**config.mk**
```make
export PLATFORM = ihp-sg13g2
export DESIGN_NAME = spi_txn_arbiter
export DESIGN_NICKNAME = d
export VERILOG_FILES = /design/src/rtl/spi_arb_pkg.sv /design/src/rtl/spi_rr_picker.sv /design/src/rtl/spi_txn_arbiter.sv
export SDC_FILE = /design/constraint.sdc
export NUM_CORES = 1
export LEC_CHECK = 0
export ABC_CLOCK_PERIOD_IN_PS = 1930
export BUFFER_PORTS_ARGS = -buffer_cell sg13g2_buf_2
export CAP_MARGIN = 20
export CORE_AREA = 20 20 102 121
export DETAILED_ROUTE_END_ITERATION = 7
export DIE_AREA = 0 0 122 141
export PLACE_DENSITY = 0.89
export SYNTH_ARGS = -nofsm -noshare
export SYNTH_HDL_FRONTEND = slang
export SYNTH_SLANG_ARGS = --single-unit
```
**constraint.sdc**
```tcl
create_clock -name clk -period 1.93 [get_ports clk]
set_input_delay 0.193 -clock clk [delete_from_list [all_inputs] [get_ports clk]]
set_output_delay 0.193 -clock clk [all_outputs]
set_load 0.05 [all_outputs]
```
**src/rtl/spi_arb_pkg.sv**
```systemverilog
// Shared types and constants for the SPI transaction arbiter: FSM state
// encoding, slave-select codes and packed-slice widths.
package spi_arb_pkg;

  typedef enum logic [1:0] {
    ST_IDLE    = 2'd0,
    ST_XFER    = 2'd1,
    ST_CAPTURE = 2'd2,
    ST_GAP     = 2'd3
  } arb_state_e;

  localparam int SLV_W = 2;

  localparam logic [SLV_W-1:0] SLV_NONE = 2'd0;
  localparam logic [SLV_W-1:0] SLV_0    = 2'd1;
  localparam logic [SLV_W-1:0] SLV_1    = 2'd2;
  localparam logic [SLV_W-1:0] SLV_2    = 2'd3;

  // Counter width able to hold 0..max(a,b)
  function automatic int cnt_width(input int a, input int b);
    int m;
    m = (a > b) ? a : b;
    return $clog2(m + 1);
  endfunction

endpackage

```
**src/rtl/spi_rr_picker.sv**
```systemverilog
// Combinational round-robin picker: lowest set request strictly above ptr,
// wrapping to the lowest set request overall.
module spi_rr_picker #(
  parameter int N  = 4,
  parameter int IW = $clog2(N)
) (
  input  logic [N-1:0]  req,
  input  logic [IW-1:0] ptr,
  output logic [N-1:0]  gnt,
  output logic [IW-1:0] idx,
  output logic          any
);

  logic [N-1:0] above;
  logic [N-1:0] masked;

  always_comb begin
    above = '0;
    for (int i = 0; i < N; i++) begin
      above[i] = (IW'(i) > ptr);
    end
    masked = req & above;
    any    = |req;
    idx    = '0;
    gnt    = '0;
    for (int i = N - 1; i >= 0; i--) begin
      if (req[i]) idx = IW'(i);
    end
    // A hit above the pointer overrides the wrapped choice
    for (int i = N - 1; i >= 0; i--) begin
      if (masked[i]) idx = IW'(i);
    end
    if (any) gnt[idx] = 1'b1;
  end

endmodule

```
**src/rtl/spi_txn_arbiter.sv**
```systemverilog
// Round-robin arbiter sharing one SPI master among NUM_REQ requesters.
// Optional macro SPI_ARB_PRIO0_EN gives requester 0 strict priority.
module spi_txn_arbiter
  import spi_arb_pkg::*;
#(
  parameter int NUM_REQ    = 4,
  parameter int DATA_W     = 8,
  parameter int BIT_CYCLES = 8,
  parameter int GAP_CYCLES = 2
) (
  input  logic                      clk,
  input  logic                      reset,
  input  logic [NUM_REQ-1:0]        req,
  input  logic [SLV_W*NUM_REQ-1:0]  req_slave,
  input  logic [DATA_W*NUM_REQ-1:0] req_data,
  output logic [NUM_REQ-1:0]        grant,
  output logic [NUM_REQ-1:0]        done,
  output logic                      err,
  output logic [DATA_W-1:0]         rsp_data,
  output logic                      busy,
  output logic                      m_start,
  output logic [SLV_W-1:0]          m_slave_select,
  output logic [DATA_W-1:0]         m_data_to_send,
  input  logic [DATA_W-1:0]         m_data_received,
  output logic [1:0]                dbg_state
);

  // Handshake: req is a level held until grant; operands are sampled only on
  // the grant edge; done pulses exactly once per grant (with err if rejected).

  localparam int PTR_W = $clog2(NUM_REQ);
  localparam int CNT_W = cnt_width(BIT_CYCLES, GAP_CYCLES);
  localparam logic [CNT_W-1:0] BIT_LAST = CNT_W'(BIT_CYCLES - 1);
  localparam logic [CNT_W-1:0] GAP_LAST = CNT_W'(GAP_CYCLES - 1);

  arb_state_e          state_q, state_d;
  logic [CNT_W-1:0]    cnt_q, cnt_d;
  logic [PTR_W-1:0]    ptr_q, ptr_d;
  logic [NUM_REQ-1:0]  win_q, win_d;
  logic [NUM_REQ-1:0]  grant_q, grant_d;
  logic [NUM_REQ-1:0]  done_q, done_d;
  logic                err_q, err_d;
  logic [DATA_W-1:0]   rsp_q, rsp_d;
  logic                busy_q, busy_d;
  logic                start_q, start_d;
  logic [SLV_W-1:0]    sel_q, sel_d;
  logic [DATA_W-1:0]   tx_q, tx_d;

  logic [NUM_REQ-1:0]  req_eff;
  logic [NUM_REQ-1:0]  pick_gnt;
  logic [PTR_W-1:0]    pick_idx;
  logic                pick_any;
  logic [SLV_W-1:0]    pick_slave;
  logic [DATA_W-1:0]   pick_byte;

`ifdef SPI_ARB_PRIO0_EN
  // Requester 0 preempts the rotation; the others keep round-robin order
  always_comb req_eff = req[0] ? {{(NUM_REQ-1){1'b0}}, 1'b1} : req;
`else
  always_comb req_eff = req;
`endif

  spi_rr_picker #(
    .N  (NUM_REQ),
    .IW (PTR_W)
  ) u_picker (
    .req (req_eff),
    .ptr (ptr_q),
    .gnt (pick_gnt),
    .idx (pick_idx),
    .any (pick_any)
  );

  assign pick_slave = req_slave[SLV_W*pick_idx +: SLV_W];
  assign pick_byte  = req_data[DATA_W*pick_idx +: DATA_W];

  always_comb begin
    state_d = state_q;
    cnt_d   = cnt_q;
    ptr_d   = ptr_q;
    win_d   = win_q;
    grant_d = '0;
    done_d  = '0;
    err_d   = 1'b0;
    rsp_d   = rsp_q;
    start_d = start_q;
    sel_d   = sel_q;
    tx_d    = tx_q;
    case (state_q)
      ST_IDLE: begin
        if (pick_any) begin
          win_d   = pick_gnt;
          grant_d = pick_gnt;
`ifdef SPI_ARB_PRIO0_EN
          if (!pick_gnt[0]) ptr_d = pick_idx;
`else
          ptr_d = pick_idx;
`endif
          cnt_d = '0;
          if (pick_slave != SLV_NONE) begin
            state_d = ST_XFER;
            sel_d   = pick_slave;
            tx_d    = pick_byte;
            start_d = 1'b1;
          end else begin
            state_d = ST_GAP;
            done_d  = pick_gnt;
            err_d   = 1'b1;
          end
        end
      end
      ST_XFER: begin
        if (cnt_q == BIT_LAST) begin
          start_d = 1'b0;
          state_d = ST_CAPTURE;
        end else begin
          cnt_d = cnt_q + 1'b1;
        end
      end
      ST_CAPTURE: begin
        // Select held one extra cycle: the master updates RX on negedge
        rsp_d   = m_data_received;
        done_d  = win_q;
        sel_d   = SLV_NONE;
        cnt_d   = '0;
        state_d = ST_GAP;
      end
      ST_GAP: begin
        if (cnt_q == GAP_LAST) begin
          state_d = ST_IDLE;
        end else begin
          cnt_d = cnt_q + 1'b1;
        end
      end
      default: state_d = ST_IDLE;
    endcase
    busy_d = (state_d != ST_IDLE);
  end

  always_ff @(posedge clk or posedge reset) begin
    if (reset) begin
      state_q <= ST_IDLE;
      cnt_q   <= '0;
      ptr_q   <= PTR_W'(NUM_REQ - 1);
      win_q   <= '0;
      grant_q <= '0;
      done_q  <= '0;
      err_q   <= 1'b0;
      rsp_q   <= '0;
      busy_q  <= 1'b0;
      start_q <= 1'b0;
      sel_q   <= '0;
      tx_q    <= '0;
    end else begin
      state_q <= state_d;
      cnt_q   <= cnt_d;
      ptr_q   <= ptr_d;
      win_q   <= win_d;
      grant_q <= grant_d;
      done_q  <= done_d;
      err_q   <= err_d;
      rsp_q   <= rsp_d;
      busy_q  <= busy_d;
      start_q <= start_d;
      sel_q   <= sel_d;
      tx_q    <= tx_d;
    end
  end

  assign grant          = grant_q;
  assign done           = done_q;
  assign err            = err_q;
  assign rsp_data       = rsp_q;
  assign busy           = busy_q;
  assign m_start        = start_q;
  assign m_slave_select = sel_q;
  assign m_data_to_send = tx_q;
  assign dbg_state      = state_q;

endmodule
```
# Word-level counts from Yosys, hierarchy flattened
# Index checks and enable logic that the tools add are counted.
[op_classes] shifts=2 n_reduce_logical=12 order_cmp=5 muxes=34 eq_ne=10 add_sub_neg=1 bitwise_logic=1
[op_table] operator="32-bit by 6-bit indexed part select with 8-bit output" n=1
[op_table] operator="2-bit 2-to-1 mux" n=14
[op_table] operator="4-bit 2-to-1 mux" n=7
[op_table] operator="4-bit one-hot mux with 4 select lines" n=1
[op_table] operator="2-bit inequality test, second input constant" n=5
[op_table] operator="3-bit AND reduction" n=3
[op_table] operator="2-bit one-hot mux with 4 select lines" n=1
[op_table] operator="4-bit one-hot mux with 2 select lines" n=1
[op_table] operator="2-bit nonzero test" n=4
[op_table] operator="8-bit by 4-bit indexed part select with 2-bit output" n=1
[op_table] operator="1-bit 2-to-1 mux" n=7
[op_table] operator="4-bit by 1-bit adder with 4-bit output, second input constant" n=1
[op_table] operator="4-bit AND" n=1
[op_table] operator="2-bit == test, second input constant" n=2
[op_table] operator="4-bit by 1-bit == test with 1-bit output, second input constant" n=1
[op_table] operator="4-bit by 3-bit == test with 1-bit output, second input constant" n=1
[op_table] operator="2-bit greater-than comparator, first input constant" n=2
[op_table] operator="2-bit one-hot mux with 2 select lines" n=1
[op_table] operator="4-bit AND reduction" n=1
[op_table] operator="4-bit OR reduction" n=1
[op_table] operator="2-bit by 3-bit less-than comparator with 1-bit output, second input constant" n=1
[op_table] operator="1-bit demux with 2-bit select" n=1
[op_table] operator="2-bit by 1-bit == test with 1-bit output, second input constant" n=1
[op_table] operator="2-bit by 1-bit greater-or-equal comparator with 1-bit output, second input constant" n=1
[op_table] operator="5 further kinds" n=5
[word_totals] out_inout_bits=31 inputBits=54 ff_bits=41 wordCells=77

# Longest topological paths before layout
# Gate-level depths: netlist of run 1.
[logic_depth] word_depth=15 depth_mapped=9 mapped_depth_nobuf=7

# Modules after synthesis
# A second synthesis of run 1 with hierarchy kept.
[hier_totals] hier_cells=180 hier_area_um2=3757.5
[by_module_without_submodules] module="spi_txn_arbiter" seq_area_each_um2=2008.5 n_inst=1 cells_per_inst=147 area_each_um2=3445.5
[by_module_without_submodules] module="spi_rr_picker" seq_area_each_um2=0.0 n_inst=1 cells_per_inst=33 area_each_um2=312.1

# Worst setup path before layout of run 1
# No wires, ideal clock.
[synth_timing] path_type="register -> register" startpoint="register state_q[0], in the netlist dbg_state[0]" endpoint="register cnt_q[1]" required_ps=1805 t_arrival_ps=1085 synth_period_minus_slack_ps=1210 path_slack_ps=720 setup_time_ps=125 path_stages_with_launch=8 n_path_buf=1 path_cell_list="dfrbpq_1 > nor2b_1 > a22oi_1 > o21ai_1 > and2_1 > buf_1 > nand3b_1 > nand3_1"
[synth_via] elab_chain_len=3 word_cells_on_any_way=9 cone_classes="eq/ne (6); mux (1); reduce/logical (2)"
[synth_rtl] item="from (decl)" line="spi_txn_arbiter.sv:36" text="arb_state_e state_q, state_d;"
[synth_rtl] item="from (signal assigned)" line="spi_txn_arbiter.sv:155" text="state_q <= state_d;"
[synth_rtl] item="2-bit == test, or another cell as far along" line="spi_txn_arbiter.sv:89" text="case (state_q)"
[synth_rtl] item="2-bit inequality test (no source line)"
[synth_rtl] item="3-bit AND reduction (no source line)"
[synth_rtl] item="to (signal assigned)" line="spi_txn_arbiter.sv:156" text="cnt_q <= cnt_d;"
[synth_rtl] item="to (decl)" line="spi_txn_arbiter.sv:37" text="logic [CNT_W-1:0] cnt_q, cnt_d;"
# Several ways; a longest one is shown, not always the timed one.
# A chain may end at the register's enable or synchronous reset.

# Worst setup path after layout of run 1
[layout_timing] startpoint="register ptr_q[1]" endpoint="register tx_q[5], in the netlist m_data_to_send[5]"
[layout_via] elab_chain_len=9 word_cells_on_any_way=12 cone_classes="order compare (3); shift (2); mux (4); bitwise (1); reduce/logical (2)"
[layout_rtl] item="from (decl)" line="spi_txn_arbiter.sv:38" text="logic [PTR_W-1:0] ptr_q, ptr_d;"
[layout_rtl] item="from (signal assigned)" line="spi_txn_arbiter.sv:144" text="ptr_q <= PTR_W'(NUM_REQ - 1);"
[layout_rtl] item="from (signal assigned)" line="spi_txn_arbiter.sv:157" text="ptr_q <= ptr_d;"
[layout_rtl] item="2-bit greater-than comparator" line="spi_rr_picker.sv:20" text="above[i] = (IW'(i) > ptr);"
[layout_rtl] item="4-bit AND *" line="spi_rr_picker.sv:22" text="masked = req & above;"
[layout_rtl] item="2-bit 2-to-1 mux (2 in a row)" line="spi_rr_picker.sv:31" text="if (masked[i]) idx = IW'(i);"
[layout_rtl] item="2-bit 2-to-1 mux * (2 in a row)" line="spi_rr_picker.sv:31"
[layout_rtl] item="8-bit by 4-bit indexed part select with 2-bit output" line="spi_txn_arbiter.sv:74" text="assign pick_slave = req_slave[SLV_W*pick_idx +: SLV_W];"
[layout_rtl] item="2-bit nonzero test" line="spi_txn_arbiter.sv:100" text="if (pick_slave != SLV_NONE) begin"
[layout_rtl] item="3-bit AND reduction (no source line)"
[layout_rtl] item="to (signal assigned)" line="spi_txn_arbiter.sv:166" text="tx_q <= tx_d;"
[layout_rtl] item="to (decl)" line="spi_txn_arbiter.sv:47" text="logic [DATA_W-1:0] tx_q, tx_d;"
# Mark *: on every way between the ends. The rest lies on a longest branch, timed or not.

==> results of run 1 <==
## logic make-up after synthesis
logic type	after synthesis	synth area share
xor+xnor	1	0.003677
buf+inv	25	0.06940
flops	41	0.5088
simple gates	89	0.1990
mux	17	0.07814
compound gates	54	0.1410
## cells in the mapped netlist
cell       n  area (sq um)
buf_8      7         165.1
o21ai_1   20         181.4
nor3_1     1         9.072
nand2_1   34         246.8
a21o_1     9         114.3
nor2b_1    6         54.43
mux2_1    17         308.4
or2_1      2         18.14
or4_1      2         29.03
nor2_2     1         10.89
a21oi_1    8         72.58
nand3_1   13         117.9
buf_2      1         9.072
xnor2_1    1         14.52
inv_1     13         70.76
nand4_1    2         21.77
nor4_1     1         10.89
dfrbpq_1  41          2009
and3_1     2         25.40
and4_1     1         14.52
nand3b_1   4         50.80
nand2b_1   6         54.43
nand2b_2   2         29.03
a22oi_1   16         173.6
a221oi_1   1         14.52
buf_1      4         29.03
nor2_1     9         65.32
and2_1     3         27.22
## how the worst max path moves through the flow
stage	startpoint	end	slack, ns	depth (start not counted)
2_1_floorplan	dbg_state[0]	cnt_q[1]	0.72	7
3_3_place_gp	req[3]	m_data_to_send[7]	0.43	9
3_5_place_dp	req[3]	m_data_to_send[6]	0.35	9
4_1_cts	ptr_q[1]	m_data_to_send[5]	0.37	8
5_1_grt	ptr_q[1]	m_data_to_send[5]	0.27	8
6_report	ptr_q[1]	m_data_to_send[5]	0.35	8
## per-layer routing
| metal | wire length [um] | part of all wire |
|---|---|---|
| Metal5 | 0 | 0 |
| Metal4 | 438 | 0.049 |
| Metal3 | 3166 | 0.35 |
| Metal2 | 5368 | 0.60 |
## layout by cell type (no fill, tap or decap), drive strengths merged
master	n
buf	112
dfrbpq	41
nand2	34
inv	20
o21ai	20
mux2	17
a22oi	16
nand3	13
nor2	10
a21o	9
a21oi	8
nand2b	8
nor2b	6
nand3b	4
and2	3
and3	2
or2	2
nand4	2
or4	2
nor4	1
a221oi	1
and4	1
nor3	1
xnor2	1
## power by group
part | internal [W] | switching [W] | total (W)
logic | 0.000485 | 0.000824 | 0.00131
registers | 0.00159 | 0.000149 | 0.00174
clock network | 0.000182 | 0.000187 | 0.000369
## area by class of cell
type	count	area, sq um
Multi-Input combinational cell	161	1666
Inverter	13	70.76
Clock inverter	7	38.10
Clock buffer	9	130.6
Sequential cell	41	2009
Timing Repair Buffer	103	899.9
Fill cell	422	3206
## state kept, by name, summed over array words and instances, names as in the netlist
name,cells
busy,1
grant,4
dbg_state,2
m_data_to_send,8
m_start,1
m_slave_select,2
ptr_q,2
cnt_q,4
done,4
rsp_data,8
win_q,4
err,1
## per-stage QoR
stage / util / power (W) / area, sq um
floorplan: - / 0.002725 / 3948
CTS: 0.6002 / 0.003438 / 4814
detailed placement: 0.5792 / 0.003070 / 4645
global route: 0.6002 / 0.003572 / 4814
finish: 0.6002 / 0.003419 / 4814
global placement: 0.5792 / 0.003017 / 4645
==> results.md, run 1 <==
- Worst EP arrival: roughly 1.7 ns
- Post-route setup slack: approximately 0.35 ns
- Syn avg cell area: ~17 sq um
- Pin count of the biggest net entering global routing: 9
- Final net count: 383
- Min-Delay Endpoint: rsp_data[7]
- Setup Total Neg Slack: 0 ns
- Post-synth net total: about 280
- Final Max Tran Viols: 0
- Core area: 8020 sq um
- Metal3 Usage GRT: 0.09040
- Final Cycle Share: 0.8187
- Number of global-route vias before repair: roughly 1,900
- Initial antenna violation count: 0
- GR Metal2 Demand/Resource: 0.2153
- Wire per inst: 26.87 um
- Min-Delay Path Depth: 2
- Min-Delay Path Class: in2reg
- Peak per-stage delay on the critical path: ~0.24 ns
- Reg2reg start: ptr_q[1]
- Count of cell types in the netlist: 28
- Die X: ~120 um
- Crit path max-delay family: simple AND/OR/NAND/NOR gates
- DRT Pass-1 Iters: 4
- Worst reg2reg path depth: 8
- Min Hold Slack: ~0.17 ns
- Mapped cell area: 3948 sq um
- CTS H-tree lvls: 3
- Site Rows: 26
- Sequential element share of the synthesized area: 0.5088
- Placer Congestion: 0.5118
- Drt first-iter violations: approximately 180
- CP dominant cell by count: buf_1
- Layout Skew: roughly 0.0063 ns
- Synth Instances: around 230
- I/O pin count: 85
- Max Freq: around 630 MHz
- Number of max-cap violations: 0
- Post-CTS sizing: 0
- Die Footprint: 17,200 sq um
- DP HPWL: between 7 and 8 mm
- CP max stage cell: dfrbpq_1
- Rel. slew slack: 0.8840
- Synth Register Bits: 41
- Bufs on Longest Clock Path: 2
- Clock root buffer: buf_4
- GR Util Metal4: 0.001096
- Fin. Hold Viols: 0
- R2r setup slk: roughly 0.35 ns
- CTS Hold Bufs: 0
- CTS tree: built
- Pwr dens: approximately 710 nW/um^2
- Gr usage total: 0.07320
- GRT Max-Usage Layer: Metal2
- Clock Latency Late Sink: 0.22 ns
- CTS Sinks: 41
- Unrepaired setup endpoints after global routing: no
- Routed wire length: roughly 9.0 mm
- Synth warnings: 1
- CP max FO: 8
- DRC errors left: 0
- Vias: 2,017
- Final cell count without fillers: between 300 and 400
- Setup bufs post-CTS: 0
- Dpl ws: ~0.35 ns
- Area growth from synthesis to layout: 21.92%
- Post-route ant nets: 0
- CP Capture Type: flop
- VDD IR max: approximately 2.9 mV
- Antenna diodes: 0
- Status: complete, no violations
- Vias/cell: roughly 6.0
- TAP cells: 0
- I/O Buffers: 84
- Hold Path Origin: m_data_received[7]
- Startpoint Class: flop
- Placed cell count: 318
- Crit path cell chain: buf_1, nand2b_1, a21o_1, and4_1, or4_1, nand2b_2, buf_1, mux2_1
- Crit Path Category: reg2reg
- R2r endpoint: m_data_to_send[5]
- Max-fanout violation count: 0
- WP data required: just over 2 ns
- Die H: ~140 um
- Post-layout min period: between 1.5 and 2 ns
- Grt ovf: 0
- Leakage: 228.5 nW
- CTS Buf Count: 9
- Initial Utilization: 0.4923
- Share of layout cells above drive strength 1: 0.2874
- Setup violators final: 0
- Worst slew pin tran: around 0.29 ns
- WP buf/inv: 2
- First-pass GRT wire length: between 10 and 15 mm
- Clk pin slew, worst setup/hold paths: ~0.05 ns
No activity file was read; power rests on OpenSTA's default activity.
==> inputs of run 2 (changes only) <==
ABC_CLOCK_PERIOD_IN_PS = 1400   (was 1930)
CORE_AREA = 20 20 106 126   (was 20 20 102 121)
DIE_AREA = 0 0 126 146   (was 0 0 122 141)
PLACE_DENSITY = 0.85   (was 0.89)
clock period = 1.4 ns   (was 1.93 ns; I/O delays follow)
==> run 2 against run 1 <==
Global-route usage shrank 0.56 points. Power increased by 38%. Final cell count increased by 2.7%. Critical path type unchanged. Clock power rose by 37%. Cell area up 1.8%. Largest cell class unchanged.
==> results.md, run 2 (synthesized netlist as in run 1, its figures left out) <==
- Die H: 146 um (+3.5%)
- CTS Sinks: 41 (unchanged)
- Min-Delay Path Class: in2reg
- Setup violators final: 0 (unchanged)
- Clk pin slew, worst setup/hold paths: 0.04 ns (about the same)
- CTS Buf Count: 9 (unchanged)
- CTS tree: built
- Grt ovf: 0 (unchanged)
- Core area: 8720 sq um (+8.7%)
- I/O Buffers: 84 (unchanged)
- Fin. Hold Viols: 0 (unchanged)
- Crit path max-delay family: simple AND/OR/NAND/NOR gates
- Worst slew pin tran: 0.2233 ns (-0.06754 ns)
- Die X: 126 um (+3.3%)
- Most common cell after layout, fill and taps aside: buf_2
- Layout Skew: 0.003545 ns (-0.002719 ns)
- Metal3 routed WL: 3.080 mm (-2.7%)
- Area growth from synthesis to layout: 24.17%
- DP HPWL: 7.683 mm (+2.4%)
- Post-layout min period: 1.311 ns (-0.2687 ns)
- Unrepaired setup endpoints after global routing: no
- Leakage: 264.3 nW (+16%)
- Number of max-cap violations: 0 (unchanged)
- Clock root buffer: buf_4
- Vias/cell: 5.965 (-1.2%)
- Dpl ws: 0.06768 ns (-0.2844 ns)
- Number of global-route vias before repair: 2,004 (+4.3%)
- Setup Total Neg Slack: 0 ns (unchanged)
- DR WL Metal4: 466 um (+6.4%)
- Vias: 2,046 (+1.4%)
- WP buf/inv: 2 (unchanged)
- Crit Path Category: reg2reg
- Wire length on Metal2: 5.459 mm (+1.7%)
- Initial antenna violation count: 0 (unchanged)
- Clock Latency Late Sink: 0.22 ns (about the same)
- Drt first-iter violations: 112 (-39%)
- Post-route ant nets: 0 (unchanged)
- Fillers: 498 (+18%)
- Routed wire length: 9.006 mm (+0.37%)
- Initial Utilization: 0.4528 (-0.03954)
- Placer Congestion: 0.4981 (-2.7%)
- Final net count: 392 (+2.3%)
- Min Hold Slack: 0.1097 ns (-0.05665 ns)
- Max Freq: 762.5 MHz (+20%)
- Bufs on Longest Clock Path: 2 (unchanged)
- Startpoint Class: flop
- WP data required: 1.50 ns (-0.53 ns)
- Final Max Tran Viols: 0 (unchanged)
- CP max FO: 8 (unchanged)
- CP dominant cell by count: o21ai_1
- Pin count of the biggest net entering global routing: 9 (unchanged)
- Status: complete, no violations
- Antenna diodes: 0 (unchanged)
- Worst EP arrival: 1.41 ns (-0.27 ns)
- Pwr dens: 964.8 nW/um^2 (+36%)
- TAP cells: 0 (unchanged)
- CTS Hold Bufs: 0 (unchanged)
- VDD IR max: 4.849 mV (+68%)
- Final Cycle Share: 0.9367 (+0.1180)
- Final core utilization: 0.5622 (-0.03801)
- Leading cell types in the layout, fill and taps excluded: buf_2 (86), dfrbpq_1 (41), nand2_1 (33)
- Crit path cell chain: buf_1, o21ai_1, nand4_1, o21ai_1, or4_1, nand2b_2, buf_8, mux2_1
- DRT Pass-1 Iters: 4 (unchanged)
- Wire per inst: 26.26 um (-2.3%)
- Post-route setup slack: 0.08859 ns (-0.2613 ns)
- CP max stage cell: or4_1
- First-pass GRT wire length: 13.66 mm (+0.80%)
- CP Capture Type: flop
- Rel. slew slack: 0.9109 (+0.02694)
- Die Footprint: 18,400 sq um (+6.9%)
- Site Rows: 27 (+3.8%)
- Peak per-stage delay on the critical path: 0.26 ns (+0.02 ns)
- I/O pin count: 85 (unchanged)
- Tot Pwr: 0.004730 W (+38%)
- Max-fanout violation count: 0 (unchanged)
- DRC errors left: 0 (unchanged)
- CTS H-tree lvls: 3 (unchanged)
- Gr usage total: 0.06760 (-0.005594)
- Share of layout cells above drive strength 1: 0.2915 (+0.004120)
- Max Used Layer: Metal4
[run 2: changes by cell type in the layout (fill, tap and decap cells not counted)]
cell and delta:
nand2_1 -1, buf_8 +1, buf_1 +6, nand2_2 +1
buf_2 +2
[run 2: repair_timing]
| item | CTS | global route |
|---|---|---|
| endpoints found under the setup margin | 0 | 2 |
| setup buffers | 0 | 2 |
| gates resized for setup | 0 | 2 |
[run 2: layout make-up]
class | instances | area (sq um) | share of cell area
repair buffers | 112 | 985.2 | 0.2010
flip-flops and latches | 41 | 2009 | 0.4097
clock buffers | 9 | 130.6 | 0.02665
clock inverters | 7 | 38.10 | 0.007772
multi-input cells | 161 | 1669 | 0.3405
inverters | 13 | 70.76 | 0.01443
[run 2: per-layer routing]
metal	vias to the layer above	GRT usage
Metal2	920	0.1987
Metal3	77	0.08181
Metal1	1049	-
Metal4	0	0.004810
Metal5	-	0
[run 2: power breakdown]
part           internal (W)  total (W)  switching (W)
Combinational      0.000689    0.00182        0.00114
Sequential          0.00219    0.00240       0.000207
Clock              0.000251   0.000504       0.000253
Total               0.00313    0.00473        0.00160
[run 2: worst paths after layout]
path / startpoint / end / slack, ns / cells past startpoint
max in group asynchronous: reset / done[1] / 0.74 / 4
setup / recovery: ptr_q[1] / m_data_to_send[0] / 0.09 / 8
hold / removal: m_data_received[0] / rsp_data[0] / 0.11 / 2
hold reg to reg: win_q[0] / done[0] / 0.29 / 2
min in group asynchronous: reset / win_q[2] / 0.38 / 3
setup reg to reg: ptr_q[1] / m_data_to_send[0] / 0.09 / 8
[run 2: stage by stage]
step	instance area [sq um]	std cells
after floorplan	3948	227
after global placement	4712	325
after detailed placement	4712	325
after CTS	4881	341
after global routing	4903	343
final	4903	343
==> inputs of run 3 (changes only) <==
CORE_AREA = 18 18 104 124   (was 20 20 106 126)
DIE_AREA = 0 0 122 142   (was 0 0 126 146)
GPL_ROUTABILITY_DRIVEN = 0   (was default)
==> run 3 against run 2 <==
Final cell count is 2.0% lower. Clock skew is 0.0019 ns higher. Via count down 3.7%. Critical path type unchanged. Largest power group unchanged.
==> results.md, run 3 (synthesized netlist as in run 1, its figures left out) <==
- GRT Max-Usage Layer: Metal2
- Min-Delay Endpoint: rsp_data[0]
- Final Cycle Share: 0.9509 (+0.01419)
- Die X: 122 um (-3.2%)
- DRC errors left: 0 (unchanged)
- Unrepaired setup endpoints after global routing: no
- Wire length on Metal2: 5.242 mm (-4.0%)
- Min-Delay Path Depth: 2 (unchanged)
- Die Footprint: 17,320 sq um (-5.8%)
- Setup violators final: 0 (unchanged)
- Leakage: 267.9 nW (+1.4%)
- Pwr dens: 972.3 nW/um^2 (+0.78%)
- WP data required: 1.51 ns (about the same)
- Metal3 routed WL: 3.117 mm (+1.2%)
- I/O Buffers: 84 (unchanged)
- Gr usage total: 0.07042 (+0.002812)
- Vias/cell: 5.866 (-1.7%)
- I/O pin count: 85 (unchanged)
- R2r setup slk: 0.07 ns (-0.02 ns)
- Startpoint Class: flop
- CTS H-tree lvls: 3 (unchanged)
- Post-layout min period: 1.331 ns (+0.01986 ns)
- Min Hold Slack: 0.1050 ns (-0.004642 ns)
- Clock Latency Late Sink: 0.23 ns (about the same)
- TAP cells: 0 (unchanged)
- Max-fanout violation count: 0 (unchanged)
- Final Max Tran Viols: 0 (unchanged)
- Site Rows: 27 (unchanged)
- GR Util Metal4: 0 (-0.004810)
- Number of global-route vias before repair: 1,927 (-3.8%)
- Worst EP arrival: 1.44 ns (+0.03 ns)
- Clock root buffer: buf_4
- GR Metal2 Demand/Resource: 0.2067 (+0.007968)
- Status: complete, no violations
- Worst reg2reg path depth: 8 (unchanged)
- CTS Hold Bufs: 0 (unchanged)
- DRT Pass-1 Iters: 4 (unchanged)
- Layout Skew: 0.005436 ns (+0.001891 ns)
- Grt ovf: 0 (unchanged)
- CP max FO: 8 (unchanged)
- Area growth from synthesis to layout: 22.89%
- Antenna diodes: 0 (unchanged)
- CTS Sinks: 41 (unchanged)
- Setup Total Neg Slack: 0 ns (unchanged)
- Post-CTS sizing: 0 (unchanged)
- Vias: 1,971 (-3.7%)
- Die H: 142 um (-2.7%)
- R2r endpoint: m_data_to_send[0]
- Drt first-iter violations: 124 (+11%)
- Min-Delay Path Class: in2reg
- Hold Path Origin: m_data_received[0]
- Placed cell count: 320 (-1.5%)
- Crit Path Category: reg2reg
- CTS tree: built
- Core area: 8720 sq um (unchanged)
- VDD IR max: 5.639 mV (+16%)
- Final core utilization: 0.5564 (-0.005826)
- Routed wire length: 8.753 mm (-2.8%)
- Initial Utilization: 0.4528 (unchanged)
- Fin. Hold Viols: 0 (unchanged)
- Leading cell types in the layout, fill and taps excluded: buf_2 (87), dfrbpq_1 (40), nand2_1 (34)
- Wire per inst: 26.05 um (-0.78%)
- DR WL Metal4: 393 um (-16%)
- Most common cell after layout, fill and taps aside: buf_2
- CTS Buf Count: 9 (unchanged)
- First-pass GRT wire length: 13.11 mm (-4.0%)
- Bufs on Longest Clock Path: 2 (unchanged)
- Reg2reg start: ptr_q[1]
- Post-route ant nets: 0 (unchanged)
- Final net count: 385 (-1.8%)
- Pin count of the biggest net entering global routing: 9 (unchanged)
- Final cell count without fillers: 336 (-2.0%)
- Tot Pwr: 0.004717 W (-0.26%)
- Metal3 Usage GRT: 0.08768 (+0.005867)
- Rel. slew slack: 0.8990 (-0.01191)
- Setup bufs post-CTS: 0 (unchanged)
- DP HPWL: 7.180 mm (-6.5%)
- Worst slew pin tran: 0.2532 ns (+0.02986 ns)
- CP Capture Type: flop
- Initial antenna violation count: 0 (unchanged)
- Max Freq: 751.2 MHz (-1.5%)
- Number of max-cap violations: 0 (unchanged)
- Share of layout cells above drive strength 1: 0.3006 (+0.009050)
- Clk pin slew, worst setup/hold paths: 0.05 ns (about the same)
run 3: cell types whose count changed in the layout (fill, tap and decap cells not counted):
| cell | before | now |
|---|---|---|
| buf_1 | 25 | 17 |
| buf_2 | 86 | 87 |
| dfrbpq_1 | 41 | 40 |
| dfrbpq_2 | 0 | 1 |
| nand2_1 | 33 | 34 |
| nand2_2 | 1 | 0 |
run 3: worst max path at each step:
stage | from | endpoint | slack [ns]
2_1_floorplan | dbg_state[0] | cnt_q[1] | 0.19
3_3_place_gp | ptr_q[1] | m_data_to_send[4] | 0.12
6_report | ptr_q[1] | m_data_to_send[0] | 0.07
3_5_place_dp | ptr_q[1] | m_data_to_send[1] | 0.06
4_1_cts | ptr_q[1] | m_data_to_send[1] | 0.05
5_1_grt | ptr_q[1] | m_data_to_send[0] | 0.01
run 3: cell type report:
cell class,instances,area [sq um]
flip-flops and latches,41,2010
inverters,13,70.76
clock buffers,9,130.6
fillers,498,3868
multi-input cells,161,1666
repair buffers,105,936.2
clock inverters,7,38.10
run 3: report_power, final:
group	switching [W]	internal, W	total, W
Combinational	0.00111	0.000677	0.00179
Clock	0.000264	0.000251	0.000515
Sequential	0.000217	0.00220	0.00241
run 3: critical path, stage by stage (launching register included):
cell	delay (ns)
dfrbpq_2	0.23
buf_1	0.13
nor2_1	0.05
a22oi_1	0.13
a21oi_1	0.09
or4_1	0.25
nand2b_2	0.07
buf_8	0.09
mux2_1	0.15
run 3: per-stage QoR:
stage | instance area (sq um) | setup slack [ns]
global route | 4852 | 0.01127
finish | 4852 | 0.06873
CTS | 4850 | 0.04956
detailed placement | 4681 | 0.05975
floorplan | 3948 | 0.1898
global placement | 4681 | 0.1242
run 3: metal layers:
layer	up-vias	share of wire
Metal1	1036	-
Metal2	870	0.60
Metal3	65	0.36
Metal4	0	0.045
Metal5	-	0
